**config.mk**
```make
export PLATFORM = ihp-sg13g2
export DESIGN_NAME = ps2_scan_input
export DESIGN_NICKNAME = d
export VERILOG_FILES = /design/src/rtl/ps2_scan_pkg.sv /design/src/rtl/ps2_frame_rx.sv /design/src/rtl/ps2_scan_input.sv
export SDC_FILE = /design/constraint.sdc
export NUM_CORES = 1
export LEC_CHECK = 0
export BUFFER_PORTS_ARGS = -buffer_cell sg13g2_buf_4
export CORE_UTILIZATION = 35
export DETAILED_ROUTE_END_ITERATION = 8
export MAX_ROUTING_LAYER = Metal4
export PLACE_DENSITY = 0.56
export SETUP_SLACK_MARGIN = 0.4
export SLEW_MARGIN = 30
export SYNTH_ARGS = -nofsm -noshare
export SYNTH_HDL_FRONTEND = slang
export SYNTH_HIERARCHICAL = 1
export SYNTH_SLANG_ARGS = --single-unit
```
**constraint.sdc**
```tcl
create_clock -name clock -period 1.8 [get_ports clock]
set_input_delay 0.18 -clock clock [delete_from_list [all_inputs] [get_ports clock]]
set_output_delay 0.18 -clock clock [all_outputs]
set_load 0.005 [all_outputs]
```
**src/rtl/ps2_scan_pkg.sv**
```systemverilog
// ps2_scan_pkg: definitions shared by the PS/2 scancode input block.
//   - sequencer opcodes decoded from inst[11:8]
//   - receiver FSM state encoding
//   - bit positions of the status byte, plus a helper that assembles it
`timescale 1ns/1ps
package ps2_scan_pkg;

    typedef enum logic [3:0] {
        OP_NOP = 4'h0,
        OP_RDC = 4'h1,
        OP_RDS = 4'h2,
        OP_CLR = 4'h3
    } opcode_e;

    typedef enum logic [1:0] {
        RX_IDLE  = 2'd0,
        RX_SHIFT = 2'd1,
        RX_CHECK = 2'd2
    } rx_state_e;

    localparam int unsigned STAT_OVF_BIT   = 7;
    localparam int unsigned STAT_ERR_BIT   = 6;
    localparam int unsigned STAT_EMPTY_BIT = 5;

    // Status byte: {ovf, err, empty, 0, count[3:0]}
    function automatic logic [7:0] make_status(logic ovf, logic err, logic empty,
                                               logic [3:0] count);
        logic [7:0] s;
        s                 = {4'b0000, count};
        s[STAT_OVF_BIT]   = ovf;
        s[STAT_ERR_BIT]   = err;
        s[STAT_EMPTY_BIT] = empty;
        return s;
    endfunction

endpackage

```
**src/rtl/ps2_frame_rx.sv**
```systemverilog
// ps2_frame_rx: PS/2 device-to-host frame receiver.
//   clock, reset    : system clock (rising edge), async active-low reset
//   ps2_clk/data    : asynchronous PS/2 lines, 2-flop synchronized here
//   rx_byte[7:0]    : received data byte (valid while rx_valid/rx_err)
//   rx_valid        : one-cycle pulse, frame had odd parity and stop=1
//   rx_err          : one-cycle pulse, frame failed parity or stop check
// A frame stalled in SHIFT for TimeoutCycles cycles is silently dropped.
`timescale 1ns/1ps
module ps2_frame_rx
    import ps2_scan_pkg::*;
#(
    parameter int unsigned TimeoutCycles = 50000
) (
    input  logic       clock,
    input  logic       reset,
    input  logic       ps2_clk,
    input  logic       ps2_data,
    output logic [7:0] rx_byte,
    output logic       rx_valid,
    output logic       rx_err
);

    localparam int unsigned TW = $clog2(TimeoutCycles + 1);
    localparam logic [TW-1:0] TMO_LAST = TW'(TimeoutCycles - 1);

    rx_state_e     state_q, state_d;
    logic [1:0]    clk_sync_q, clk_sync_d;
    logic [1:0]    data_sync_q, data_sync_d;
    logic          clk_prev_q, clk_prev_d;
    logic [3:0]    bit_cnt_q, bit_cnt_d;
    logic [8:0]    shift_q, shift_d;
    logic          stop_q, stop_d;
    logic [TW-1:0] tmo_q, tmo_d;

    logic clk_s, data_s, fall;

    assign clk_s  = clk_sync_q[1];
    assign data_s = data_sync_q[1];
    assign fall   = clk_prev_q & ~clk_s;

    always_comb begin
        state_d     = state_q;
        clk_sync_d  = {clk_sync_q[0], ps2_clk};
        data_sync_d = {data_sync_q[0], ps2_data};
        clk_prev_d  = clk_s;
        bit_cnt_d   = bit_cnt_q;
        shift_d     = shift_q;
        stop_d      = stop_q;
        tmo_d       = tmo_q;
        rx_valid    = 1'b0;
        rx_err      = 1'b0;

        case (state_q)
            RX_IDLE: begin
                tmo_d     = '0;
                bit_cnt_d = '0;
                if (fall && !data_s) begin
                    state_d = RX_SHIFT;
                end
            end
            RX_SHIFT: begin
                if (fall) begin
                    tmo_d = '0;
                    // Samples 0..8 are data LSB first then parity, shifted in
                    // from the top; sample 9 is the stop bit.
                    if (bit_cnt_q == 4'd9) begin
                        stop_d  = data_s;
                        state_d = RX_CHECK;
                    end else begin
                        shift_d   = {data_s, shift_q[8:1]};
                        bit_cnt_d = bit_cnt_q + 4'd1;
                    end
                end else if (tmo_q == TMO_LAST) begin
                    tmo_d   = '0;
                    state_d = RX_IDLE;
                end else begin
                    tmo_d = tmo_q + TW'(1);
                end
            end
            RX_CHECK: begin
                if ((^shift_q) && stop_q) begin
                    rx_valid = 1'b1;
                end else begin
                    rx_err = 1'b1;
                end
                state_d = RX_IDLE;
            end
            default: begin
                state_d = RX_IDLE;
            end
        endcase
    end

    assign rx_byte = shift_q[7:0];

    always_ff @(posedge clock or negedge reset) begin
        if (!reset) begin
            state_q     <= RX_IDLE;
            clk_sync_q  <= '1;
            data_sync_q <= '1;
            clk_prev_q  <= 1'b1;
            bit_cnt_q   <= '0;
            shift_q     <= '0;
            stop_q      <= 1'b0;
            tmo_q       <= '0;
        end else begin
            state_q     <= state_d;
            clk_sync_q  <= clk_sync_d;
            data_sync_q <= data_sync_d;
            clk_prev_q  <= clk_prev_d;
            bit_cnt_q   <= bit_cnt_d;
            shift_q     <= shift_d;
            stop_q      <= stop_d;
            tmo_q       <= tmo_d;
        end
    end

endmodule

```
**src/rtl/ps2_scan_input.sv**
```systemverilog
// ps2_scan_input: PS/2 keyboard scancode input for a sequencer.
//   clock, reset    : system clock (rising edge), async active-low reset
//   inst[11:0]      : instruction, [11:8] opcode, [7:0] ignored
//   inst_en         : instruction valid this cycle
//   out[7:0]        : registered result (RDC = FIFO head, RDS = status)
//   ps2_clk/data    : asynchronous PS/2 lines from the keyboard
// Received bytes go into a FifoDepth-entry FIFO; err/ovf are sticky flags
// cleared only by CLR or reset.
`timescale 1ns/1ps
module ps2_scan_input
    import ps2_scan_pkg::*;
#(
    parameter int unsigned FifoDepth     = 4,
    parameter int unsigned TimeoutCycles = 50000
) (
    input  logic        clock,
    input  logic        reset,
    input  logic [11:0] inst,
    input  logic        inst_en,
    output logic [7:0]  out,
    input  logic        ps2_clk,
    input  logic        ps2_data
);

    localparam int unsigned PW = $clog2(FifoDepth);
    localparam logic [3:0]    DEPTH    = 4'(FifoDepth);
    localparam logic [PW-1:0] PTR_LAST = PW'(FifoDepth - 1);

    logic [7:0]    rx_byte;
    logic          rx_valid;
    logic          rx_err;

    logic [7:0]    mem_q [FifoDepth];
    logic [7:0]    mem_d [FifoDepth];
    logic [PW-1:0] wr_ptr_q, wr_ptr_d;
    logic [PW-1:0] rd_ptr_q, rd_ptr_d;
    logic [3:0]    count_q, count_d;
    logic          err_q, err_d;
    logic          ovf_q, ovf_d;
    logic [7:0]    out_q, out_d;

    logic          empty, full, is_rdc, is_rds, is_clr;
    logic          pop, push, push_acc;
    logic          unused_imm;

    ps2_frame_rx #(
        .TimeoutCycles(TimeoutCycles)
    ) u_rx (
        .clock   (clock),
        .reset   (reset),
        .ps2_clk (ps2_clk),
        .ps2_data(ps2_data),
        .rx_byte (rx_byte),
        .rx_valid(rx_valid),
        .rx_err  (rx_err)
    );

    assign unused_imm = ^inst[7:0];

    function automatic logic [PW-1:0] ptr_next(logic [PW-1:0] p);
        return (p == PTR_LAST) ? '0 : p + PW'(1);
    endfunction

    always_comb begin
        mem_d    = mem_q;
        wr_ptr_d = wr_ptr_q;
        rd_ptr_d = rd_ptr_q;
        count_d  = count_q;
        err_d    = err_q;
        ovf_d    = ovf_q;
        out_d    = out_q;

        empty  = (count_q == 4'd0);
        full   = (count_q == DEPTH);
        is_rdc = inst_en && (inst[11:8] == OP_RDC);
        is_rds = inst_en && (inst[11:8] == OP_RDS);
        is_clr = inst_en && (inst[11:8] == OP_CLR);

        // A pop frees the slot the same cycle, so a push into a full FIFO
        // alongside a pop is accepted. CLR overrides any incoming byte.
        pop      = is_rdc && !empty;
        push     = rx_valid && !is_clr;
        push_acc = push && (!full || pop);

        if (is_rdc) begin
            out_d = empty ? 8'h00 : mem_q[rd_ptr_q];
        end else if (is_rds) begin
            out_d = make_status(ovf_q, err_q, empty, count_q);
        end

        if (is_clr) begin
            wr_ptr_d = '0;
            rd_ptr_d = '0;
            count_d  = '0;
            err_d    = 1'b0;
            ovf_d    = 1'b0;
        end else begin
            if (rx_err) begin
                err_d = 1'b1;
            end
            if (push && !push_acc) begin
                ovf_d = 1'b1;
            end
            if (pop) begin
                rd_ptr_d = ptr_next(rd_ptr_q);
            end
            if (push_acc) begin
                mem_d[wr_ptr_q] = rx_byte;
                wr_ptr_d        = ptr_next(wr_ptr_q);
            end
            if (push_acc && !pop) begin
                count_d = count_q + 4'd1;
            end else if (pop && !push_acc) begin
                count_d = count_q - 4'd1;
            end
        end
    end

    assign out = out_q;

    always_ff @(posedge clock or negedge reset) begin
        if (!reset) begin
            mem_q    <= '{default: '0};
            wr_ptr_q <= '0;
            rd_ptr_q <= '0;
            count_q  <= '0;
            err_q    <= 1'b0;
            ovf_q    <= 1'b0;
            out_q    <= 8'h00;
        end else begin
            mem_q    <= mem_d;
            wr_ptr_q <= wr_ptr_d;
            rd_ptr_q <= rd_ptr_d;
            count_q  <= count_d;
            err_q    <= err_d;
            ovf_q    <= ovf_d;
            out_q    <= out_d;
        end
    end

endmodule

```
**ihp-sg13g2_excerpts/config.mk**
```make
# Some lines of ihp-sg13g2/config.mk
# The design's config.mk overrides what is set with ?=.
export DONT_USE_CELLS += \
sg13g2_lgcp_1 \
sg13g2_sighold \
sg13g2_slgcp_1 \
sg13g2_dfrbp_2
export MIN_ROUTING_LAYER    ?= Metal2
export MAX_ROUTING_LAYER    ?= Metal5
```
**ihp-sg13g2_excerpts/tech.lef**
```lef
# Some lines of ihp-sg13g2/lef/sg13g2_tech.lef
LAYER Metal2
  TYPE ROUTING ;
  DIRECTION VERTICAL ;
  PITCH 0.48 ;
  WIDTH 0.20 ;
END Metal2
LAYER Metal3
  TYPE ROUTING ;
  DIRECTION HORIZONTAL ;
  PITCH 0.42 ;
  WIDTH 0.20 ;
END Metal3
LAYER Metal4
  TYPE ROUTING ;
  DIRECTION VERTICAL ;
  PITCH 0.48 ;
  WIDTH 0.20 ;
END Metal4
LAYER Metal5
  TYPE ROUTING ;
  DIRECTION HORIZONTAL ;
  PITCH 0.42 ;
  WIDTH 0.20 ;
END Metal5
# Some lines of ihp-sg13g2/lef/sg13g2_stdcell.lef
SITE CoreSite
  CLASS CORE ;
  SIZE 0.48 BY 3.78 ;
END CoreSite
```
**ihp-sg13g2_excerpts/setRC.tcl**
```tcl
# Some lines of ihp-sg13g2/setRC.tcl
# Resistance in kohm and capacitance in pF, per um of wire. Final timing uses extracted values instead.
set_layer_rc -layer Metal2 -resistance 2.53519E-03 -capacitance 1.69121E-04
set_layer_rc -layer Metal3 -resistance 1.54329E-03 -capacitance 1.82832E-04
set_layer_rc -layer Metal4 -resistance 6.31424E-04 -capacitance 1.66454E-04
set_layer_rc -layer Metal5 -resistance 6.84051E-04 -capacitance 8.57431E-05
set_wire_rc -signal -resistance 2.07259E-03 -capacitance 1.73072E-04
set_wire_rc -clock -resistance 2.48603E-03 -capacitance 1.44812E-04
```
**ihp-sg13g2_excerpts/cells.lib**
```liberty
/* An excerpt, not the whole library; the values are those that the flow read. Cells: for some kinds
   of gate, the type with the most total area after synthesis (run 1). It also covers part of the
   worst setup path after synthesis (run 1). Some of that path's arcs have their delay table, with
   only the index points near the path's slews and loads. Where several tables fit an arc's edges,
   the slowest sets its delay; tables that set no delay on this path are left out. Further tables
   are examples, with their first few index points only. Other cells, attributes and tables are
   omitted. */
/* ihp-sg13g2/lib/sg13g2_stdcell_typ_1p20V_25C.lib */
library (sg13g2_stdcell_typ_1p20V_25C) {
  delay_model : table_lookup;
  capacitive_load_unit (1,pf);
  leakage_power_unit : "1pW";
  time_unit : "1ns";
  voltage_unit : "1V";
  input_threshold_pct_fall : 50;
  input_threshold_pct_rise : 50;
  nom_temperature : 25;
  nom_voltage : 1.2;
  output_threshold_pct_fall : 50;
  output_threshold_pct_rise : 50;
  slew_lower_threshold_pct_fall : 20;
  slew_lower_threshold_pct_rise : 20;
  slew_upper_threshold_pct_fall : 80;
  slew_upper_threshold_pct_rise : 80;
  operating_conditions (sg13g2_stdcell_typ_1p20V_25C) {
    process : 1;
    temperature : 25;
    voltage : 1.2;
  }
  lu_table_template (TIMING_DELAY_7x7ds1) {
    variable_1 : input_net_transition;
    variable_2 : total_output_net_capacitance;
  }
  power_lut_template (passive_POWER_7x1ds1) {
    variable_1 : input_transition_time;
  }
  cell (sg13g2_a21oi_1) {
    area : 9.072;
    pin (Y) {
      direction : "output";
      function : "!((A1*A2)+B1)";
      max_capacitance : 0.3;
      timing () {
        related_pin : "B1";
        timing_sense : negative_unate;
        timing_type : combinational;
        when : "(A1 * !A2)";
        cell_rise (TIMING_DELAY_7x7ds1) {
          index_1 ("0.0186, 0.0966, 0.174");
          index_2 ("0.001, 0.0234, 0.039");
          values ( \
            "0.0442518, 0.177882, 0.26846", \
            "0.0714742, 0.213119, 0.303945", \
            "0.0880628, 0.246723, 0.338496" \
          );
        }
      }
    }
    pin (A1) {
      direction : "input";
      capacitance : 0.00301392;
    }
    pin (A2) {
      direction : "input";
      capacitance : 0.00304949;
    }
    pin (B1) {
      direction : "input";
      capacitance : 0.00287829;
    }
  }
  cell (sg13g2_dfrbpq_1) {
    area : 48.9888;
    cell_leakage_power : 510.516;
    pin (Q) {
      direction : "output";
      function : "IQ";
      max_capacitance : 0.3;
    }
    pin (CLK) {
      direction : "input";
      capacitance : 0.00276968;
      internal_power () {
        rise_power (passive_POWER_7x1ds1) {
          index_1 ("0.0186, 0.0966, 0.174");
          values ( \
            "0.0110468, 0.0106605, 0.0106869" \
          );
        }
      }
    }
    pin (D) {
      direction : "input";
      capacitance : 0.00141962;
    }
    pin (RESET_B) {
      direction : "input";
      capacitance : 0.00508666;
    }
    ff (IQ,IQN) {
      clear : "RESET_B'";
      clocked_on : "CLK";
      next_state : "D";
    }
  }
  cell (sg13g2_inv_1) {
    area : 5.4432;
    pin (Y) {
      direction : "output";
      function : "!(A)";
      max_capacitance : 0.3;
      timing () {
        related_pin : "A";
        timing_sense : negative_unate;
        timing_type : combinational;
        cell_fall (TIMING_DELAY_7x7ds1) {
          index_1 ("0.0186, 0.0966");
          index_2 ("0.001, 0.0234");
          values ( \
            "0.0198838, 0.0721482", \
            "0.0396842, 0.11785" \
          );
        }
      }
    }
    pin (A) {
      direction : "input";
      capacitance : 0.00286745;
    }
  }
  cell (sg13g2_mux2_1) {
    area : 18.144;
    cell_leakage_power : 246.339;
    pin (X) {
      direction : "output";
      function : "(!S*A0)+(S*A1)";
      max_capacitance : 0.3;
    }
    pin (A0) {
      direction : "input";
      capacitance : 0.00278055;
    }
    pin (A1) {
      direction : "input";
      capacitance : 0.00288461;
    }
    pin (S) {
      direction : "input";
      capacitance : 0.00505031;
    }
  }
  cell (sg13g2_nor2_1) {
    area : 7.2576;
    cell_leakage_power : 82.9235;
    pin (Y) {
      direction : "output";
      function : "!(A+B)";
      max_capacitance : 0.3;
    }
    pin (A) {
      direction : "input";
      capacitance : 0.00304068;
    }
    pin (B) {
      direction : "input";
      capacitance : 0.00291906;
    }
  }
  cell (sg13g2_nor2b_1) {
    area : 9.072;
    pin (Y) {
      direction : "output";
      function : "!(A+!B_N)";
      max_capacitance : 0.3;
      timing () {
        related_pin : "A";
        timing_sense : negative_unate;
        timing_type : combinational;
        cell_rise (TIMING_DELAY_7x7ds1) {
          index_1 ("0.0186, 0.0966");
          index_2 ("0.001, 0.0234");
          values ( \
            "0.035322, 0.168088", \
            "0.0582541, 0.20336" \
          );
        }
      }
    }
    pin (A) {
      direction : "input";
      capacitance : 0.00292348;
    }
    pin (B_N) {
      direction : "input";
      capacitance : 0.00226593;
    }
  }
  cell (sg13g2_o21ai_1) {
    area : 9.072;
    cell_leakage_power : 126.64;
    pin (Y) {
      direction : "output";
      function : "!((A1+A2)*B1)";
      max_capacitance : 0.3;
    }
    pin (A1) {
      direction : "input";
      capacitance : 0.00337155;
    }
    pin (A2) {
      direction : "input";
      capacitance : 0.0033406;
    }
    pin (B1) {
      direction : "input";
      capacitance : 0.00320963;
    }
  }
  cell (sg13g2_or4_1) {
    area : 14.5152;
    pin (X) {
      direction : "output";
      function : "(A+B+C+D)";
      max_capacitance : 0.3;
      timing () {
        related_pin : "C";
        timing_sense : positive_unate;
        timing_type : combinational;
        cell_fall (TIMING_DELAY_7x7ds1) {
          index_1 ("0.0966, 0.174");
          index_2 ("0.001, 0.0234, 0.039");
          values ( \
            "0.191865, 0.279143, 0.320768", \
            "0.213231, 0.301363, 0.343039" \
          );
        }
      }
    }
    pin (A) {
      direction : "input";
      capacitance : 0.00258785;
    }
    pin (B) {
      direction : "input";
      capacitance : 0.00249715;
    }
    pin (C) {
      direction : "input";
      capacitance : 0.00246439;
    }
    pin (D) {
      direction : "input";
      capacitance : 0.00238229;
    }
  }
  cell (sg13g2_xnor2_1) {
    area : 14.5152;
    pin (Y) {
      direction : "output";
      function : "!(A^B)";
      max_capacitance : 0.3;
      timing () {
        related_pin : "A";
        timing_sense : positive_unate;
        timing_type : combinational;
        when : "B";
        cell_rise (TIMING_DELAY_7x7ds1) {
          index_1 ("0.0186, 0.0966, 0.174");
          index_2 ("0.001, 0.0234, 0.039");
          values ( \
            "0.0729248, 0.140903, 0.184162", \
            "0.10391, 0.172873, 0.216345", \
            "0.125105, 0.195179, 0.238819" \
          );
        }
      }
    }
    pin (A) {
      direction : "input";
      capacitance : 0.00562179;
    }
    pin (B) {
      direction : "input";
      capacitance : 0.00508831;
    }
  }
  cell (sg13g2_xor2_1) {
    area : 14.5152;
    cell_leakage_power : 184.817;
    pin (X) {
      direction : "output";
      function : "(A^B)";
      max_capacitance : 0.3;
    }
    pin (A) {
      direction : "input";
      capacitance : 0.00574527;
    }
    pin (B) {
      direction : "input";
      capacitance : 0.00513561;
    }
  }
}
```
# Cells and area after synthesis (run 1), for the excerpt's cell types
[synth_cells_by_type]
columns = ["lib_cell", "n", "area_um2"]
rows = [
  ["dfrbpq_1", 87, 4262.0],
  ["mux2_1", 44, 798.3],
  ["nor2_1", 32, 232.2],
  ["o21ai_1", 24, 217.7],
  ["xor2_1", 15, 217.7],
  ["a21oi_1", 16, 145.2],
  ["xnor2_1", 10, 145.2],
  ["inv_1", 15, 81.6],
  ["or4_1", 4, 58.1],
  ["nor2b_1", 4, 36.3],
  ["types not in the excerpt (23)", 121, 1364.1],
  ["total", 372, 7558.4],
]

# Slew, load and delay along the worst setup path after synthesis (run 1)
# OpenSTA, ideal clock, no wires.
[synth_path_start]
path_type = "register to register"
launch_clock_arrival_ns = 0.0000
[synth_path_arcs]
columns = ["lib_cell", "pins", "edge_in_out", "input_slew_ns", "load_pF", "arc_delay_ns", "t_out_ns"]
rows = [
  ["dfrbpq_1", "CLK->Q", "rise->rise", 0.0000, 0.0132, 0.1827, 0.1827],
  ["xnor2_1", "B->Y", "rise->rise", 0.0638, 0.0056, 0.1008, 0.2835],
  ["xnor2_1", "A->Y", "rise->rise", 0.0830, 0.0051, 0.1111, 0.3946],
  ["xnor2_1", "B->Y", "rise->rise", 0.0809, 0.0051, 0.1063, 0.5009],
  ["mux2_1", "S->X", "rise->fall", 0.0812, 0.0054, 0.1783, 0.6792],
  ["nor2b_1", "A->Y", "fall->rise", 0.0421, 0.0088, 0.0898, 0.7691],
  ["inv_1", "A->Y", "rise->fall", 0.0939, 0.0148, 0.0867, 0.8558],
  ["a21oi_1", "B1->Y", "fall->rise", 0.0640, 0.0057, 0.0888, 0.9446],
  ["a22oi_1", "B2->Y", "rise->fall", 0.0801, 0.0160, 0.1264, 1.0710],
  ["or4_1", "C->X", "fall->fall", 0.1540, 0.0056, 0.2259, 1.2968],
  ["a21o_1", "A1->X", "fall->fall", 0.0516, 0.0060, 0.1189, 1.4157],
  ["a21oi_2", "A2->Y", "fall->rise", 0.0367, 0.0014, 0.0586, 1.4744],
]
[synth_path_end]
t_arrival_ns = 1.4744
required_ns = 1.6779
setup_slack_ns = 0.2036

==> results of run 1 <==
-- per-layer routing --
metal,GRT usage (%),vias to the layer above,part of all wire (%)
Metal1,-,1539,-
Metal2,11.98,1257,54
Metal3,8.080,19,45
Metal4,0,0,0.57
Metal5,-,-,0
-- synthesized netlist by cell type --
library cell | number | share of area [%]
dfrbpq_1 | 87 | 56
mux2_1 | 44 | 11
nor2_1 | 32 | 3.1
nand2_1 | 25 | 2.4
o21ai_1 | 24 | 2.9
a21oi_1 | 16 | 1.9
buf_1 | 16 | 1.5
inv_1 | 15 | 1.1
xor2_1 | 15 | 2.9
nand3_1 | 11 | 1.3
a22oi_1 | 10 | 1.4
xnor2_1 | 10 | 1.9
nor3_1 | 9 | 1.1
and2_1 | 8 | 0.96
mux4_1 | 8 | 4.0
nand2b_1 | 6 | 0.72
nand4_1 | 6 | 0.86
nor2b_1 | 4 | 0.48
nor4_1 | 4 | 0.58
or4_1 | 4 | 0.77
buf_2 | 3 | 0.36
a21o_1 | 2 | 0.34
nor4_2 | 2 | 0.58
or2_1 | 2 | 0.24
a21oi_2 | 1 | 0.19
and3_1 | 1 | 0.17
and4_1 | 1 | 0.19
buf_4 | 1 | 0.19
nand2_2 | 1 | 0.14
nor2_2 | 1 | 0.14
nor3_2 | 1 | 0.22
or3_1 | 1 | 0.17
or3_2 | 1 | 0.19
-- worst max-delay path by stage --
stage,startpoint,to,slack [ns],cells past startpoint
floorplan,u_rx/shift_q[1],mem_q[19],0.25,9
global placement,u_rx/shift_q[4],count_q[1],0.14,11
detailed placement,u_rx/shift_q[4],count_q[1],0.13,11
CTS,u_rx/shift_q[0],count_q[1],0.17,11
global route,u_rx/shift_q[1],wr_ptr_q[0],0.004,14
finish,u_rx/shift_q[1],count_q[3],0.17,11
-- report_power, final --
group	total [W]	switching, W	internal, W
clock	0.00200	0.000620	0.00137
sequential	0.00289	0.0000725	0.00282
combinational	0.000483	0.000249	0.000234
-- final cells by class --
class                      count  area (um2)  share of cell area, %
clock inverter                 9       48.99                 0.5402
inverter                      15       87.09                 0.9604
sequential                    87        4267                  47.06
timing repair buffer          76       756.6                  8.343
multi-input combinational    250        3123                  34.43
clock buffer                  22       785.6                  8.663
-- sequential cells by signal (all words and copies together) (netlist names) --
signal and cells:
count_q 4, err_q 1, mem_q 32, out 8, ovf_q 1, rd_ptr_q 2, u_rx/bit_cnt_q 4, u_rx/clk_prev_q 1
u_rx/clk_sync_q 2, u_rx/data_sync_q 2, u_rx/shift_q 9, u_rx/state_q 2, u_rx/stop_q 1, u_rx/tmo_q 16, wr_ptr_q 2
-- worst max-delay path: cells and delay by family (launching register included) --
kind,cells,cell delay (ns)
XOR/XNOR,3,0.36
multiplexers,2,0.36
AND/OR/NAND/NOR,2,0.32
AO/OA/AOI/OAI,3,0.23
flip-flops,1,0.18
buffers and inverters,1,0.06
-- repair_timing --
action,in CTS,in global routing
pin swaps,9,10
setup endpoints to repair,37,47
resized for setup,5,4
hold buffers,2,0
hold endpoints to repair,2,0
setup buffers,13,6
-- metrics by stage --
step           instance area, um2  std cells  utilization, %  total power, W
6_report                     9068        459           43.12        0.005369
5_1_grt                      9068        459           43.12        0.005552
4_1_cts                      8999        453           42.80        0.005417
3_5_place_dp                 8002        407           38.05        0.003397
3_3_place_gp                 8002        407           38.05        0.003388
2_1_floorplan                7611        372               -        0.003241
-- cells by family after synthesis --
kind of cell              share of synthesized area (%)
AOI/OAI and AO/OA                                 6.764
and+or+nand+nor                                   14.28
muxes                                             14.60
xor gates and xnor gates                          4.801
DFF                                               56.39
buffers and inverters                             3.169
==> key figures, run 1 <==
Critical path
  • Worst stage delay on the critical path: between 0.2 and 0.25 ns
  • R2R Setup Slk: roughly 0.17 ns
  • CP endpoint kind: flip-flop
  • CP max-delay cell: or4_1
  • CP startpoint kind: flip-flop
  • CP cell instances: xnor2_1 > xnor2_1 > xnor2_1 > mux2_1 > nor2b_2 > inv_4 > a21oi_2 > a21oi_2 > or4_1 > a21oi_2 > mux2_1
  • Worst-case reg-to-reg path depth: 11
  • Critical path required time: between 1.5 and 2 ns
  • CP Class: flip-flop to flip-flop
  • CP Data Arrival Time: approximately 1.8 ns
  • Reg2reg start: u_rx/shift_q[1]
  • Crit Path Max Fanout: 5
  • R2R Path End: count_q[3]

Pwr
  • Peak supply drop: ~0.0051 V
  • Power density cells: just under 600 nW/um2
  • LEAKAGE: just over 800 nW

Clock tree
  • Reg clk slew, reported paths: 0.03 ns
  • Worst-skew pair later-pin latency: about 0.29 ns
  • CTS tree: done
  • CTS H-Tree Depth: 4
  • # clock sinks: 87
  • Clock root buffer master: buf_8
  • Num CTS Buffers: 17
  • Max Buffers Root-to-Sink: 2

Routing
  • Metal2 wire length: 6.190 mm
  • Vias post-DR: between 2k and 3k
  • # DRC: 0
  • Post-DRT Antenna Nets: 0
  • Routed vias/inst: 6.133
  • Final wirelength: around 11 mm
  • Routed wl Metal4: around 65 um
  • Routed wl Metal3: 5.183 mm
  • Drt first pass iters: 4
  • Starting DRC count in detailed routing: 131
  • WL/cell: 24.92 um

Yosys
  • Register area share after synthesis: 56.39%
  • Netlist cell types: 33
  • Mapped Nets: 389
  • Flop and latch count out of synthesis: 87
  • Mean Syn Cell Area: 20.32 um2
  • Cells after Synth: ~370
  • Yosys Warn Count: 4
  • Post-Syn Area: 7559 um2

STA
  • F_max: 0.6128 GHz
  • Max_slew headroom: a little under nine tenths
  • Final setup vio count: 0
  • Max-fanout violation count: 1
  • Fin crit share: roughly nine tenths
  • Final Hold Viols: 0
  • Max-slew violation count: 0
  • Worst setup margin: 0.1682 ns
  • Setup TNS: 0 ns
  • Minimum clock period: 1.632 ns
  • RSZ-0062 raised after global routing: yes
  • Clock Skews: between 0.005 and 0.006 ns
  • Worst hold slack: ~0.094 ns
  • Slew at the pin with the worst max-slew slack: approximately 0.34 ns

GRT
  • Largest net degree at the start of global routing: 17
  • Initial antenna violation count: 0
  • Number of global-route vias before repair: a little over 3k
  • Gr usage total: between 6 and 7%
  • First-pass GRT wire length: between 15 and 20 mm
  • Total gr overflow: 0

Die
  • Rows: 38
  • Core area: between 20000 and 25000 um2
  • DIE AREA: between 30000 and 40000 um2
  • Die X: roughly 180 um
  • I/O pins: 25
  • Initial Utilization: between 30 and 40%
  • Well Taps: 0
  • Die H: 182.0 um

Place
  • Setup slack at placement: between 0.1 and 0.15 ns
  • Port-buffer cells: 16
  • RePlAce Congestion: around 0.55
  • Post-DP HPWL: roughly 8.1 mm

Worst hold path
  • HP Class: input port to async pin

Final layout
  • Area Growth Syn to Fin: 19.97%
  • Ant diodes: 0
  • Commonest non-fill, non-tap cell in the layout: dfrbpq_1
  • Most frequent cells in the layout: 84 x dfrbpq_1, 56 x buf_1, 44 x mux2_1
  • Share of cells above drive strength 1: around 14%
  • NumNets Final: about 460
  • Fillers: roughly 1.2k

Status
  • Status: complete, but fails checks
  • Failing checks: fanout limit

Flow run
  • # Max-Cap Violations: 0
Power figures use the tool's default switching activity.
==> run 2, diff against run 1 <==
- CTS_BUF_LIST: not set -> sg13g2_buf_4 sg13g2_buf_8
==> run 2 against run 1 <==
- the flow still finishes with violations (fanout limit)
- non-clock buffer count decreased by 2
- first-iteration DRC count decreased by 6.1%
- global-route usage about the same
- critical path depth unchanged
- final area decreased by 4.3%
==> key figures, run 2 (synthesis gave the netlist of run 1 again) <==
GRT
  • Number of global-route vias before repair: 3107 (was 3116)
  • Gr usage total: 6.771% (was 6.816%)
  • Largest net degree at the start of global routing: 17 (unchanged)
  • First-pass GRT wire length: 19.04 mm (was 19.02 mm)
  • Initial antenna violation count: 0 (unchanged)
  • Total gr overflow: 0 (unchanged)

Routing
  • Drt first pass iters: 4 (unchanged)
  • # DRC: 0 (unchanged)
  • Vias post-DR: 2822 (was 2815)
  • WL/cell: 25.02 um (was 24.92 um)
  • Metal2 wire length: 6.186 mm (was 6.190 mm)
  • Max Used Layer: Metal4 (unchanged)
  • Final wirelength: 11.43 mm (was 11.44 mm)
  • Post-DRT Antenna Nets: 0 (unchanged)
  • Routed wl Metal4: 59 um (was 65 um)
  • Routed wl Metal3: 5.188 mm (was 5.183 mm)
  • Starting DRC count in detailed routing: 123 (was 131)
  • Routed vias/inst: 6.175 (was 6.133)

Flow run
  • # Max-Cap Violations: 0 (unchanged)

Clock tree
  • Reg clk slew, reported paths: 0.03 ns (about the same)
  • Max Buffers Root-to-Sink: 2 (unchanged)
  • # clock sinks: 87 (unchanged)
  • Num CTS Buffers: 17 (unchanged)
  • CTS tree: done (unchanged)
  • Clock root buffer master: buf_8 (unchanged)
  • CTS H-Tree Depth: 4 (unchanged)
  • Worst-skew pair later-pin latency: 0.22 ns (was 0.29 ns)
  • Cts-stage hold buffer count: 0 (was 2)

Final layout
  • Largest regs: mem_q (32), u_rx/tmo_q (16), u_rx/shift_q (9) (unchanged)
  • Commonest non-fill, non-tap cell in the layout: dfrbpq_1 (unchanged)
  • Share of cells above drive strength 1: 14.00% (was 13.94%)
  • Largest register FFs: 32 (unchanged)
  • Most frequent cells in the layout: 84 x dfrbpq_1, 51 x buf_1, 44 x mux2_1 (was 84 x dfrbpq_1, 56 x buf_1, 44 x mux2_1)
  • Finished Layout Cells: 457 (was 459)
  • Area Growth Syn to Fin: 14.81% (was 19.97%)
  • Ant diodes: 0 (unchanged)
  • Biggest register: mem_q (unchanged)
  • NumNets Final: 462 (was 464)

Critical path
  • Crit Path Max Fanout: 5 (unchanged)
  • R2R Setup Slk: 0.17 ns (about the same)
  • Worst-case reg-to-reg path depth: 11 (unchanged)
  • CP cell instances: xnor2_1 > xnor2_1 > xnor2_1 > mux2_1 > nor2b_2 > inv_4 > a21oi_2 > a21oi_2 > or4_1 > a21oi_2 > mux2_1 (unchanged)
  • CP Class: flip-flop to flip-flop (unchanged)
  • Critical path required time: 1.91 ns (was 1.98 ns)
  • Number of stages on the worst setup path: 11 (unchanged)
  • CP Data Arrival Time: 1.74 ns (was 1.81 ns)
  • CP startpoint kind: flip-flop (unchanged)
  • CP startpoint: u_rx/shift_q[1] (unchanged)
  • CP bufs+invs: 1 (unchanged)
  • Worst stage delay on the critical path: 0.21 ns (about the same)
  • Setup crit end: count_q[3] (unchanged)
  • R2R Path End: count_q[3] (unchanged)
  • CP max-delay cell: or4_1 (unchanged)
  • Critical path's top delay family: XOR/XNOR gates (unchanged)
  • CP endpoint kind: flip-flop (unchanged)
  • Reg2reg start: u_rx/shift_q[1] (unchanged)

STA
  • Slew at the pin with the worst max-slew slack: 0.3357 ns (was 0.3420 ns)
  • Final Hold Viols: 0 (unchanged)
  • Fin crit share: 90.66% (was 90.65%)
  • Final setup vio count: 0 (unchanged)
  • Max-fanout violation count: 1 (unchanged)
  • Setup TNS: 0 ns (unchanged)
  • Worst hold slack: 0.07470 ns (was 0.09406 ns)
  • Minimum clock period: 1.632 ns (about the same)
  • Clock Skews: 0.004273 ns (was 0.005343 ns)
  • F_max: 0.6128 GHz (about the same)
  • RSZ-0062 raised after global routing: yes (unchanged)
  • Max-slew violation count: 0 (unchanged)
  • Max_slew headroom: 86.61% (was 86.36%)

Worst hold path
  • HP Class: input port to flip-flop (was input port to async pin)
  • Hold path depth: 2

Place
  • RePlAce Congestion: 0.5546 (unchanged)
  • Dpl cells: 407 (unchanged)
  • Port-buffer cells: 16 (unchanged)
  • Post-DP HPWL: 8.149 mm (unchanged)

Die
  • Initial Utilization: 35.94% (unchanged)
  • Well Taps: 0 (unchanged)
  • Die H: 182.0 um (unchanged)
  • Die X: 182.0 um (unchanged)
  • Rows: 38 (unchanged)
  • I/O pins: 25 (unchanged)
  • Core area: 21030 um2 (unchanged)
  • DIE AREA: 33110 um2 (unchanged)

Pwr
  • Power Total: 0.004585 W (was 0.005369 W)
  • LEAKAGE: 816.0 nW (was 806.4 nW)
  • Power density cells: 528.4 nW/um2 (was 592.1 nW/um2)
  • Peak supply drop: 0.004974 V (was 0.005145 V)

Status
  • Status: complete, but fails checks (unchanged)
  • Failing checks: fanout limit (unchanged)
-- run 2: cell types whose count changed in the layout (fill, tap and decap cells not counted), sizes merged --
cell / change
buf: -5
inv: +5
dlygate4sd3: -2
-- run 2: metrics by stage --
stage | setup WS (ns) | area [um2] | util [%]
global placement | 0.1375 | 8002 | 38.05
CTS | 0.1696 | 8609 | 40.94
finish | 0.1681 | 8678 | 41.27
global route | 0.01258 | 8678 | 41.27
detailed placement | 0.1295 | 8002 | 38.05
floorplan | 0.2528 | 7611 | -
-- run 2: repair_timing --
item,in CTS,in global routing
resized for setup,5,4
pin swaps,9,10
setup buffers,13,6
endpoints found under the setup margin,37,54
-- run 2: worst min path at each step --
stage	to	slack, ns	start
after CTS	u_rx/data_sync_q[0]	0.06	ps2_data
after global routing	u_rx/data_sync_q[0]	0.06	ps2_data
after global placement	u_rx/data_sync_q[1]	0.18	u_rx/data_sync_q[0]
final	u_rx/data_sync_q[0]	0.07	ps2_data
after detailed placement	u_rx/data_sync_q[1]	0.18	u_rx/data_sync_q[0]
after floorplan	u_rx/clk_sync_q[1]	0.18	u_rx/clk_sync_q[0]
-- run 2: power breakdown --
group          switching (W)  internal, W
registers          0.0000732      0.00282
clock network       0.000502     0.000711
logic               0.000250     0.000231
total               0.000825      0.00376
-- run 2: per-layer routing --
metal,track usage [%],up-vias
Metal1,-,1541
Metal2,11.83,1268
Metal3,8.080,13
Metal4,0,0
Metal5,-,-
-- run 2: area by class of cell --
type	instances	area (um2)
sequential	87	4267
inverter	15	87.09
clock buffer	17	401.0
fill	1273	12350
multi-input combinational	250	3123
timing repair buffer	74	723.9
clock inverter	14	76.20
==> run 3, diff against run 2 <==
- CORE_UTILIZATION: 35 -> 40
- PLACE_DENSITY: 0.56 -> 0.62
==> run 3 against run 2 <==
- the flow still finishes with violations (fanout limit)
- clock-buffer cell count unchanged
- final area increased by 0.73%
- cell count increased by 1.3%
- critical path type unchanged
- largest cell class unchanged
- highest routed layer unchanged
==> key figures, run 3 (synthesis gave the netlist of run 1 again) <==
Status
  • Status: complete, but fails checks (unchanged)
  • Failing checks: fanout limit (unchanged)

Place
  • RePlAce Congestion: 0.5549 (was 0.5546)
  • Port-buffer cells: 16 (unchanged)
  • Post-DP HPWL: 7.991 mm (was 8.149 mm)

STA
  • Worst hold slack: 0.04758 ns (was 0.07470 ns)
  • F_max: 0.5979 GHz (was 0.6128 GHz)
  • RSZ-0062 raised after global routing: yes (unchanged)
  • Final setup vio count: 0 (unchanged)
  • Setup TNS: 0 ns (unchanged)
  • Max-fanout violation count: 1 (unchanged)
  • Max_slew headroom: 88.19% (was 86.61%)
  • Fin crit share: 92.91% (was 90.66%)
  • Clock Skews: 0.006659 ns (was 0.004273 ns)
  • Slew at the pin with the worst max-slew slack: 0.2961 ns (was 0.3357 ns)
  • Minimum clock period: 1.672 ns (was 1.632 ns)
  • Max-slew violation count: 0 (unchanged)
  • Final Hold Viols: 0 (unchanged)

Final layout
  • Share of cells above drive strength 1: 14.47% (was 14.00%)
  • Most frequent cells in the layout: 83 x dfrbpq_1, 53 x buf_1, 44 x mux2_1 (was 84 x dfrbpq_1, 51 x buf_1, 44 x mux2_1)
  • Largest register FFs: 32 (unchanged)
  • Ant diodes: 0 (unchanged)
  • Commonest non-fill, non-tap cell in the layout: dfrbpq_1 (unchanged)
  • Area Growth Syn to Fin: 15.65% (was 14.81%)
  • NumNets Final: 467 (was 462)
  • Biggest register: mem_q (unchanged)
  • Largest regs: mem_q (32), u_rx/tmo_q (16), u_rx/shift_q (9) (unchanged)

Critical path
  • Critical path required time: 2.02 ns (was 1.91 ns)
  • CP endpoint kind: flip-flop (unchanged)
  • CP Class: flip-flop to flip-flop (unchanged)
  • R2R Setup Slk: 0.13 ns (was 0.17 ns)
  • Reg2reg start: u_rx/shift_q[4] (was u_rx/shift_q[1])
  • CP startpoint kind: flip-flop (unchanged)
  • Crit Path Max Fanout: 5 (unchanged)
  • Worst-case reg-to-reg path depth: 12 (was 11)
  • CP Data Arrival Time: 1.89 ns (was 1.74 ns)
  • R2R Path End: count_q[3] (unchanged)

GRT
  • GR Layer Usage Metal3: 8.877% (was 8.080%)
  • GR Layer Usage Metal2: 13.57% (was 11.83%)
  • Gr usage total: 7.603% (was 6.771%)
  • Initial antenna violation count: 0 (unchanged)
  • Number of global-route vias before repair: 3039 (was 3107)
  • Total gr overflow: 0 (unchanged)
  • First-pass GRT wire length: 18.76 mm (was 19.04 mm)
  • GRT Metal4 Usage: 0% (unchanged)
  • Largest net degree at the start of global routing: 17 (unchanged)
  • Most Crowded Layer GR: Metal2 (unchanged)

Die
  • DIE AREA: 29740 um2 (was 33110 um2)
  • Die H: 172.5 um (was 182.0 um)
  • I/O pins: 25 (unchanged)
  • Core area: 18100 um2 (was 21030 um2)
  • Rows: 35 (was 38)
  • Die X: 172.5 um (was 182.0 um)
  • Initial Utilization: 41.76% (was 35.94%)
  • Well Taps: 0 (unchanged)

Clock tree
  • # clock sinks: 87 (unchanged)
  • Reg clk slew, reported paths: 0.04 ns (was 0.03 ns)
  • CTS H-Tree Depth: 4 (unchanged)
  • Worst-skew pair later-pin latency: 0.34 ns (was 0.22 ns)
  • Clock root buffer master: buf_4 (was buf_8)
  • CTS tree: done (unchanged)
  • Num CTS Buffers: 17 (unchanged)
  • Max Buffers Root-to-Sink: 2 (unchanged)

Routing
  • # DRC: 0 (unchanged)
  • WL/cell: 24.59 um (was 25.02 um)
  • Routed vias/inst: 6.164 (was 6.175)
  • Vias post-DR: 2854 (was 2822)
  • Drt first pass iters: 4 (unchanged)
  • Starting DRC count in detailed routing: 138 (was 123)
  • Post-DRT Antenna Nets: 0 (unchanged)
  • Final wirelength: 11.38 mm (was 11.43 mm)

Worst hold path
  • HP Class: input port to async pin (was input port to flip-flop)

Flow run
  • # Max-Cap Violations: 0 (unchanged)

Pwr
  • Power density cells: 523.2 nW/um2 (was 528.4 nW/um2)
  • Peak supply drop: 0.005083 V (was 0.004974 V)
  • LEAKAGE: 637.7 nW (was 816.0 nW)
-- run 3: routing by layer --
layer   up-vias  wire length (um)
Metal4        0                81
Metal2     1283              6165
Metal1     1541                 -
Metal5        -                 0
Metal3       30              5138
-- run 3: worst max-delay path, cell delays in order (launching register included) --
cell      delay (ns)
dfrbpq_2        0.19
xnor2_1         0.11
xnor2_1         0.12
xnor2_1         0.13
mux2_1          0.20
nor2b_2         0.12
inv_4           0.06
a21oi_2         0.07
and3_2          0.17
buf_2           0.09
o21ai_1         0.06
a21oi_2         0.08
mux2_1          0.16
-- run 3: repair_timing --
action                                  in CTS  in global routing
hold buffers                                 2                  0
setup buffers                               16                  6
resized for setup                            4                  7
endpoints found under the setup margin      37                 51
endpoints found under the hold margin        2                  0
pin swaps                                    7                 12
-- run 3: through the flow --
| step | cells | worst slack (ns) | area [um2] | util [%] | power (W) |
|---|---|---|---|---|---|
| 2_1_floorplan | 372 | 0.2528 | 7611 | - | 0.003241 |
| 3_3_place_gp | 407 | 0.1405 | 8003 | 44.22 | 0.003380 |
| 3_5_place_dp | 407 | 0.08676 | 8003 | 44.22 | 0.003388 |
| 4_1_cts | 457 | 0.1470 | 8658 | 47.84 | 0.004616 |
| 5_1_grt | 463 | 0.01253 | 8742 | 48.30 | 0.004759 |
| 6_report | 463 | 0.1276 | 8742 | 48.30 | 0.004574 |
-- run 3: worst max-delay path by stage --
stage | startpoint | end | slack, ns | cells after the start
2_1_floorplan | u_rx/shift_q[1] | mem_q[19] | 0.25 | 9
3_3_place_gp | u_rx/shift_q[4] | count_q[1] | 0.14 | 11
3_5_place_dp | u_rx/shift_q[4] | count_q[3] | 0.09 | 11
4_1_cts | u_rx/shift_q[4] | count_q[1] | 0.15 | 11
5_1_grt | u_rx/shift_q[4] | wr_ptr_q[0] | 0.01 | 14
6_report | u_rx/shift_q[4] | count_q[3] | 0.13 | 12
-- run 3: power by group --
group / internal, W / switching [W]
clock: 0.000695 / 0.000515
sequential: 0.00282 / 0.0000759
combinational: 0.000232 / 0.000239
total: 0.00374 / 0.000830
-- run 3: cell type report --
cell class	count	area, um2
sequential	87	4269
multi-input combinational	250	3132
clock buffer	17	391.9
clock inverter	15	81.65
timing repair buffer	79	780.2
fill	1014	9357
inverter	15	87.09
